==> config.mk <==
export PLATFORM = ihp-sg13g2
export DESIGN_NAME = serial_cfg_loader
export DESIGN_NICKNAME = d
export VERILOG_FILES = /design/src/rtl/serial_cfg_loader.sv
export SDC_FILE = /design/constraint.sdc
export NUM_CORES = 1
export LEC_CHECK = 0
export BUFFER_PORTS_ARGS = -buffer_cell sg13g2_buf_1
export CORE_ASPECT_RATIO = 0.9
export CORE_UTILIZATION = 50
export CTS_CLUSTER_DIAMETER = 60
export DETAILED_ROUTE_END_ITERATION = 12
export PLACE_DENSITY = 0.7
export SLEW_MARGIN = 20
export SYNTH_ARGS = -nofsm -noshare
export SYNTH_HDL_FRONTEND = slang
export SYNTH_SLANG_ARGS = --single-unit
export TNS_END_PERCENT = 20
==> constraint.sdc <==
create_clock -name clk -period 1.8 [get_ports clk]
set_input_delay 0.36 -clock clk [delete_from_list [all_inputs] [get_ports clk]]
set_output_delay 0.36 -clock clk [all_outputs]
set_load 0.02 [all_outputs]
==> src/rtl/serial_cfg_loader.sv <==
// serial_cfg_loader
//   Multi-channel serial configuration loader for the DAC control path.
//   A frame is: start bit (1), AW address bits MSB first, W payload bits
//   MSB first, one even-parity bit covering address and payload. Bits are
//   taken only on clock edges where sen=1. A good frame to an existing
//   channel commits its payload to that channel's register; any other
//   frame is rejected and counted in a saturating error counter.
//
// Ports
//   clk        system clock
//   rst        synchronous reset, active-high
//   sdi        serial data in
//   sen        bit strobe, sdi sampled only when sen=1
//   abort      drops the frame in progress without committing
//   clr_err    clears err_cnt (wins over a coincident rejection)
//   cfg_out    NCH*W channel registers, channel k at [k*W +: W]
//   loaded     per-channel sticky "written since reset" flag
//   busy       frame in progress (combinational from state)
//   done       one-cycle pulse after a successful commit
//   frame_err  one-cycle pulse after a rejected frame
//   err_cnt    saturating count of rejected frames
module serial_cfg_loader #(
   parameter int          NCH     = 3,
   parameter int          W       = 8,
   parameter int unsigned RST_VAL = 0,
   parameter int          ECW     = 4
) (
   input  logic               clk,
   input  logic               rst,
   input  logic               sdi,
   input  logic               sen,
   input  logic               abort,
   input  logic               clr_err,
   output logic [NCH*W-1:0]   cfg_out,
   output logic [NCH-1:0]     loaded,
   output logic               busy,
   output logic               done,
   output logic               frame_err,
   output logic [ECW-1:0]     err_cnt
);

   localparam int AW = (NCH > 1) ? $clog2(NCH) : 1;
   localparam int SW = AW + W;
   localparam int CMAX = (W > AW) ? W : AW;
   localparam int CW = $clog2(CMAX + 1);

   typedef enum logic [1:0] {IDLE, ADDR, DATA, PAR} state_t;

   state_t             state_q, state_d;
   logic [CW-1:0]      cnt_q, cnt_d;
   logic [SW-1:0]      sh_q, sh_d;
   logic [NCH*W-1:0]   cfg_q, cfg_d;
   logic [NCH-1:0]     loaded_q, loaded_d;
   logic               done_q, done_d;
   logic               ferr_q, ferr_d;
   logic [ECW-1:0]     err_q, err_d;

   logic [AW-1:0]      addr_w;
   logic [W-1:0]       payload_w;
   logic               par_ok_w;
   logic               addr_ok_w;

   function automatic logic [ECW-1:0] sat_inc(input logic [ECW-1:0] v);
      return (v == {ECW{1'b1}}) ? v : v + ECW'(1);
   endfunction

   function automatic logic [NCH*W-1:0] rst_image();
      logic [NCH*W-1:0] r;
      for (int k = 0; k < NCH; k++) begin
         r[k*W +: W] = W'(RST_VAL);
      end
      return r;
   endfunction

   // Address occupies the upper AW bits of the shift register once the
   // payload has been shifted in behind it.
   assign addr_w    = sh_q[SW-1 -: AW];
   assign payload_w = sh_q[W-1:0];
   assign par_ok_w  = ~(^sh_q ^ sdi);
   assign addr_ok_w = (int'(addr_w) < NCH);

   always_comb begin
      state_d  = state_q;
      cnt_d    = cnt_q;
      sh_d     = sh_q;
      cfg_d    = cfg_q;
      loaded_d = loaded_q;
      done_d   = 1'b0;
      ferr_d   = 1'b0;
      err_d    = err_q;

      if (abort) begin
         // Abort beats everything, including a coincident parity edge.
         state_d = IDLE;
      end else if (sen) begin
         case (state_q)
            IDLE: begin
               if (sdi) begin
                  state_d = ADDR;
                  cnt_d   = '0;
                  sh_d    = '0;
               end
            end
            ADDR: begin
               sh_d = {sh_q[SW-2:0], sdi};
               if (cnt_q == CW'(AW - 1)) begin
                  state_d = DATA;
                  cnt_d   = '0;
               end else begin
                  cnt_d = cnt_q + CW'(1);
               end
            end
            DATA: begin
               sh_d = {sh_q[SW-2:0], sdi};
               if (cnt_q == CW'(W - 1)) begin
                  state_d = PAR;
                  cnt_d   = '0;
               end else begin
                  cnt_d = cnt_q + CW'(1);
               end
            end
            PAR: begin
               state_d = IDLE;
               if (par_ok_w && addr_ok_w) begin
                  for (int k = 0; k < NCH; k++) begin
                     if (int'(addr_w) == k) begin
                        cfg_d[k*W +: W] = payload_w;
                        loaded_d[k]     = 1'b1;
                     end
                  end
                  done_d = 1'b1;
               end else begin
                  ferr_d = 1'b1;
                  err_d  = sat_inc(err_q);
               end
            end
            default: state_d = IDLE;
         endcase
      end

      if (clr_err) begin
         err_d = '0;
      end
   end

   always_ff @(posedge clk) begin
      if (rst) begin
         state_q  <= IDLE;
         cnt_q    <= '0;
         sh_q     <= '0;
         cfg_q    <= rst_image();
         loaded_q <= '0;
         done_q   <= 1'b0;
         ferr_q   <= 1'b0;
         err_q    <= '0;
      end else begin
         state_q  <= state_d;
         cnt_q    <= cnt_d;
         sh_q     <= sh_d;
         cfg_q    <= cfg_d;
         loaded_q <= loaded_d;
         done_q   <= done_d;
         ferr_q   <= ferr_d;
         err_q    <= err_d;
      end
   end

   assign cfg_out   = cfg_q;
   assign loaded    = loaded_q;
   assign busy      = (state_q != IDLE);
   assign done      = done_q;
   assign frame_err = ferr_q;
   assign err_cnt   = err_q;

endmodule

==> summary.txt, run 1 <==
Outcome
  – Outcome: completed

Clock tree
  – CTS buffer count: 9
  – Reg clk slew, reported paths: 50 ps
  – CTS tree: built
  – CTS root buf: buf_4
  – Hold Buf Count CTS: 0
  – Post-CTS Resized: 0
  – Clock Latency Late Sink: 240 ps
  – Maximum clock path buffer count: 2
  – CTS sink cnt: 49
  – H-tree depth: 3
  – Total setup buffers inserted after CTS: 0

Floorplanning
  – Starting density of the core: 52.9%
  – Die area: 0.0172 mm2
  – Die Wd: 136 um
  – N_taps: 0
  – Core box area: 0.00876 mm2
  – Die height: 126 um
  – Row count: 23
  – I/O Pins: 40

Global route
  – Global Route Usage Sum: 6.25%
  – GRT overflow: 0
  – Vias in the first global route: 1981
  – Global-route wire length before repair: 11900 um
  – Largest net degree at the start of global routing: 9
  – Initial antenna violation count: 0

Worst setup path
  – CP peak stage delay: 240 ps
  – WP data required: 1920 ps
  – Setup CP Type: flip-flop to flip-flop
  – Worst Path Max Fanout: 8
  – Top cell by count, worst path: xnor2_1
  – Top delay family on crit path: XOR/XNOR gates
  – Buf/Inv on CP: 1
  – Crit-path slowest cell: dfrbpq_1
  – Crit end category: flip-flop
  – Critical Path Start Type: flip-flop
  – Crit-path cells: xnor2_1, xnor2_1, xor2_1, xnor2_1, or4_1, buf_2, mux2_1
  – Worst Path Arrival: 1580 ps

Layout
  – Most frequent cells in the layout: 53 x buf_1, 49 x dfrbpq_1, 49 x tiehi
  – Nets@finish: 368
  – Reg area: 0.00240 mm2
  – Final core utilization: 61.3%
  – Fill cells: 461
  – Commonest non-fill, non-tap cell in the layout: buf_1
  – Final Non-Filler Cells: 367
  – Multi-input logic area: 0.00200 mm2
  – Fraction of layout cells with a size suffix above 1: 3.27%
  – Area growth syn-to-layout: 16.1%
  – Antenna Cells: 0

STA
  – Finish-stage setup viols: 0
  – Max Freq: 683 MHz
  – Clock skew: 6.24 ps
  – Fin. Hold Viols: 0
  – Max-fanout violation count: 0
  – Setup_tns: 0 ps
  – Worst slew pin tran: 336 ps
  – Setup slack after layout: 335 ps
  – Min cycle time layout: 1470 ps
  – RSZ-0062 raised after global routing: false
  – Post-route clock period utilization: 81.4%
  – Count of final max-slew check failures: 0
  – Slew Limit Headroom: 86.6%

Routing
  – Via count: 1919
  – Routed Antenna Nets: 0
  – WL final: 7350 um
  – Metal3 Wirelength: 3170 um
  – Pre-antenna DRT Iters: 4
  – Vias per Instance: 5.23
  – WL Metal2: 4070 um
  – DR iter-0 viols: 104
  – WL Metal4: 104 um
  – WL per Instance: 20.0 um
  – Drt drc: 0

Min path
  – Worst Hold Class: input pin to flip-flop

Place
  – Placer Congestion: 0.455
  – Cells after DPL: 351
  – HPWL after DPL: 5700 um
  – Input/output buffers: 39
  – Setup WS pre-CTS: 121 ps

Power
  – Leakage: 231 nW
  – Peak VDD IR: 0.00260 V
  – Pwr Density: 366 mW/mm2

Logic synthesis
  – Mapped cell area: 0.00463 mm2
  – #FFs+latches synth: 49
  – Seq/Total Area, Yosys: 51.8%
  – Post-synthesis instance total: 260
  – Most common flop cell mapped by yosys: dfrbpq_1
  – Distinct cell type count after synthesis: 25
  – Yosys warnings: 1
  – Synth Area per Inst: 17.8 um2

Flow run
  – Max-Cap Viols: 0
[kinds of logic after synthesis]
group	share of synthesized area, %
mux	10.6
other cells	0.157
xor+xnor	3.45
buf+inv	4.74
compound gates	8.84
flops	51.8
simple gates	20.4
[through the flow]
step	hold WS [ps]	total power, mW	instance area, um2
after floorplan	301	1.54	4980
final	281	1.97	5380
after global routing	254	2.03	5380
after CTS	267	1.99	5380
after global placement	280	1.55	5210
after detailed placement	281	1.55	5210
[cells in the mapped netlist, types with 7 or more instances]
cell | n | area [um2]
a21oi_1 | 18 | 163
a22oi_1 | 11 | 119
dfrbpq_1 | 49 | 2400
inv_1 | 8 | 43.5
mux2_1 | 27 | 490
nand2_1 | 13 | 94.3
nand2b_1 | 7 | 63.5
nor2_1 | 28 | 203
nor2b_1 | 33 | 299
nor3_1 | 10 | 90.7
o21ai_1 | 14 | 127
xnor2_1 | 9 | 131
[worst paths after layout]
kind	slack, ps	cells past startpoint	from	to
worst max-delay path	330	7	sh_q[0]$_SDFFE_PP0P_	cfg_out[21]$_SDFFE_PP0P_
worst min-delay path	280	2	abort	state_q[1]$_SDFFE_PP0P_
worst max register to register	330	7	sh_q[0]$_SDFFE_PP0P_	cfg_out[21]$_SDFFE_PP0P_
worst min register to register	290	2	loaded[2]$_SDFFE_PP0P_	loaded[2]$_SDFFE_PP0P_
[report_power, final]
part | total, mW | internal, mW | switching [mW]
clock | 0.439 | 0.196 | 0.243
sequential | 1.47 | 1.47 | 0.00160
combinational | 0.0586 | 0.0160 | 0.0425
total | 1.97 | 1.68 | 0.287
[state kept, by name, summed over array words and instances (netlist names)]
signal / cells
cfg_out: 24
loaded: 3
frame_err: 1
done: 1
err_cnt: 4
state_q: 2
sh_q: 10
cnt_q: 4
[cell type report]
cell class                      instances  area share, %
Clock buffer                            9           2.43
Timing Repair Buffer                   55           7.49
Inverter                                8          0.810
Sequential cell                        49           44.7
Tie cell                               49           6.61
Multi-Input combinational cell        190           37.3
Clock inverter                          7          0.709
[metal layers]
metal / up-vias / GRT usage (%) / share of wire [%]
Metal3: 24 / 10.0 / 43
Metal4: 0 / 0.213 / 1.4
Metal5: - / 0 / 0
Metal1: 1081 / - / -
Metal2: 814 / 15.3 / 55
[worst reg2reg max path: stages (launching register included)]
cell      delay (ps)
dfrbpq_1         240
xnor2_1          120
xnor2_1          150
xor2_1           170
xnor2_1          120
or4_1            230
buf_2            160
mux2_1           160
Note: power is estimated with default switching activity, not from simulation.
==> run 2: changes to the inputs <==
ABC_AREA = 1   (was not set)
clock period = 1.52 ns   (was 1.8 ns; I/O delays follow)
==> summary.txt, run 2 <==
Outcome
  – Outcome: completed

Floorplanning
  – I/O Pins: 40 (unchanged)
  – Die Wd: 137 um (+0.66%)
  – Die height: 127 um (+0.64%)
  – Core box area: 0.00885 mm2 (+0.95%)
  – N_taps: 0 (unchanged)
  – Die area: 0.0175 mm2 (+1.3%)
  – Row count: 23 (unchanged)
  – Starting density of the core: 53.3% (+0.42 points)

Logic synthesis
  – #FFs+latches synth: 49 (unchanged)
  – Leading area contributor after synthesis: dfrbpq_1
  – Seq/Total Area, Yosys: 50.9% (-0.90 points)
  – Synth top cells by count: 57 x nor2_2, 49 x dfrbpq_1, 41 x nand2_1
  – Distinct cell type count after synthesis: 26 (+4.0%)
  – Post-synthesis instance total: 300 (+15%)
  – Largest cells by area after synthesis: dfrbpq_1 51%, nor2_2 13%, nand2_1 6.3%, nand3_1 5.6%, nor2_1 4.0%
  – Most common flop cell mapped by yosys: dfrbpq_1
  – Mapped cell area: 0.00471 mm2 (+1.8%)
  – Top-count cell post-synth: nor2_2
  – Synth Area per Inst: 15.7 um2 (-12%)
  – Share of the synthesized area in the top cell type: 50.9% (-0.90 points)
  – Yosys warnings: 1 (unchanged)

Routing
  – WL final: 7570 um (+3.0%)
  – Via count: 1999 (+4.2%)
  – Pre-antenna DRT Iters: 4 (unchanged)
  – WL per Instance: 18.7 um (-6.9%)
  – Routed Antenna Nets: 0 (unchanged)
  – DR iter-0 viols: 101 (-2.9%)
  – Vias per Instance: 4.92 (-5.8%)
  – Drt drc: 0 (unchanged)

Worst setup path
  – CP peak stage delay: 240 ps (about the same)
  – WP data required: 1640 ps (-280 ps)
  – Worst R2R Start: sh_q[5]$_SDFFE_PP0P_
  – Top cell by count, worst path: nand2_1
  – Setup CP Type: flip-flop to flip-flop
  – Crit end category: flip-flop
  – Crit-path cells: xnor2_1, inv_1, nand2_2, nand2_1, nand2_1, nand2_1, nand2_2, and2_2, and2_2, buf_1, nor2_2, nor2_2
  – Worst Path Arrival: 1430 ps (-150 ps)
  – CP Launch Point: sh_q[5]$_SDFFE_PP0P_
  – Critical Path Start Type: flip-flop
  – Worst setup path end: cfg_out[22]$_SDFFE_PP0P_
  – R2R Setup Slk: 200 ps (-130 ps)
  – Cells on worst reg2reg path: 12 (+5)
  – Crit-path slowest cell: dfrbpq_1
  – FF-to-FF End: cfg_out[22]$_SDFFE_PP0P_
  – Worst Path Max Fanout: 8 (unchanged)

Global route
  – Largest net degree at the start of global routing: 9 (unchanged)
  – Initial antenna violation count: 0 (unchanged)
  – GRT overflow: 0 (unchanged)
  – Vias in the first global route: 2126 (+7.3%)
  – Global Route Usage Sum: 6.41% (+0.16 points)
  – Global-route wire length before repair: 12500 um (+5.1%)

Clock tree
  – H-tree depth: 3 (unchanged)
  – Clock Latency Late Sink: 240 ps (about the same)
  – CTS buffer count: 9 (unchanged)
  – Post-CTS Resized: 0 (unchanged)
  – Hold Buf Count CTS: 0 (unchanged)
  – Maximum clock path buffer count: 2 (unchanged)
  – Total setup buffers inserted after CTS: 0 (unchanged)
  – CTS root buf: buf_4
  – Reg clk slew, reported paths: 50 ps (about the same)
  – CTS sink cnt: 49 (unchanged)
  – CTS tree: built

Place
  – Placer Congestion: 0.476 (+4.4%)
  – Input/output buffers: 39 (unchanged)
  – HPWL after DPL: 6020 um (+5.6%)

STA
  – Count of final max-slew check failures: 0 (unchanged)
  – Min cycle time layout: 1320 ps (-149 ps)
  – Max-fanout violation count: 0 (unchanged)
  – Max Freq: 760 MHz (+11%)
  – Fin. Hold Viols: 0 (unchanged)
  – Post-route clock period utilization: 86.6% (+5.2 points)
  – Slew Limit Headroom: 90.2% (+3.5 points)
  – Clock skew: 5.82 ps (-0.419 ps)
  – RSZ-0062 raised after global routing: false
  – Worst slew pin tran: 247 ps (-88.9 ps)
  – Setup_tns: 0 ps (unchanged)
  – Finish-stage setup viols: 0 (unchanged)

Layout
  – Nets@finish: 407 (+11%)
  – Fraction of layout cells with a size suffix above 1: 19.2% (+16 points)
  – Commonest non-fill, non-tap cell in the layout: nor2_2
  – Antenna Cells: 0 (unchanged)
  – Max reg flops: 24 (unchanged)
  – Most frequent cells in the layout: 57 x nor2_2, 53 x buf_1, 49 x dfrbpq_1, 49 x tiehi, 41 x nand2_1
  – Area growth syn-to-layout: 15.4%

Power
  – Leakage: 233 nW (+1.0%)
  – Peak VDD IR: 0.00358 V (+38%)
  – Tot Pwr: 2.34 mW (+19%)
  – Pwr Density: 430 mW/mm2 (+18%)

Min path
  – Worst Hold Class: input pin to flip-flop

Flow run
  – Max-Cap Viols: 0 (unchanged)
==> run 2: cell count changes after synthesis, sizes merged, moves of 5 or more <==
cell,change
inv,+25
nand2,+30
a21oi,-5
nor2b,-30
o21ai,-12
nor3,-6
or2,-5
nor2,+55
mux2,-27
nand2b,-6
nand3,+26
==> run 2: through the flow <==
step | setup slack (ps) | utilization [%] | area (um2) | hold slack, ps | instances
finish | 204 | 61.5 | 5440 | 278 | 406
global route | 66.5 | 61.5 | 5440 | 271 | 406
CTS | 199 | 61.5 | 5440 | 259 | 406
detailed placement | 128 | 59.6 | 5270 | 294 | 390
global placement | 173 | 59.6 | 5270 | 291 | 390
floorplan | 331 | - | 5060 | 284 | 348
==> run 2: how the worst min path moves through the flow <==
stage               cells past startpoint                     from  slack, ps                       to
finish                                  4                  clr_err        280  err_cnt[3]$_SDFFE_PP0P_
CTS                                     4                  clr_err        260  err_cnt[3]$_SDFFE_PP0P_
global route                            4                    abort        270  state_q[1]$_SDFFE_PP0P_
global placement                        2  err_cnt[3]$_SDFFE_PP0P_        290  err_cnt[3]$_SDFFE_PP0P_
floorplan                               2    cnt_q[1]$_SDFFE_PP0P_        280    cnt_q[1]$_SDFFE_PP0P_
detailed placement                      2  err_cnt[1]$_SDFFE_PP0P_        290  err_cnt[1]$_SDFFE_PP0P_
==> run 2: kinds of logic (layout without fill, tap and decap cells) <==
group                  Yosys count  after routing  synth area share [%]
AND/OR/NAND/NOR                171            171                  33.2
flip-flops                      49             49                  50.9
buffers and inverters           46            104                  8.12
AO/OA/AOI/OAI                   26             26                  5.46
XOR/XNOR                         7              7                  2.16
other                            1             49                 0.154
==> run 2: routing by layer <==
metal   global-route usage, %  share of wire [%]  routed length, um  vias up
Metal2                   16.4                 55               4140      842
Metal4                      0                1.2                 91        0
Metal3                   10.2                 44               3340       16
Metal1                      -                  -                  -     1141
Metal5                      0                  0                  0        -
==> run 2: worst max-delay path, delay by kind of cell, from the launching register on <==
kind | cells | cell delay (ps)
simple gates | 9 | 670
flops | 1 | 240
buf+inv | 2 | 190
xor+xnor | 1 | 120
==> run 2: report_power, final <==
part | internal (mW) | total [mW] | switching (mW)
combinational | 0.0190 | 0.0804 | 0.0614
clock | 0.232 | 0.518 | 0.286
sequential | 1.74 | 1.74 | 0.00155
==> run 2: layout make-up <==
class,instances,area [um2]
clock buffer,9,131
fill,475,3410
timing repair buffer,55,408
inverter,33,183
sequential,49,2400
multi-input combinational,204,1920
tie,49,356
clock inverter,7,38.1
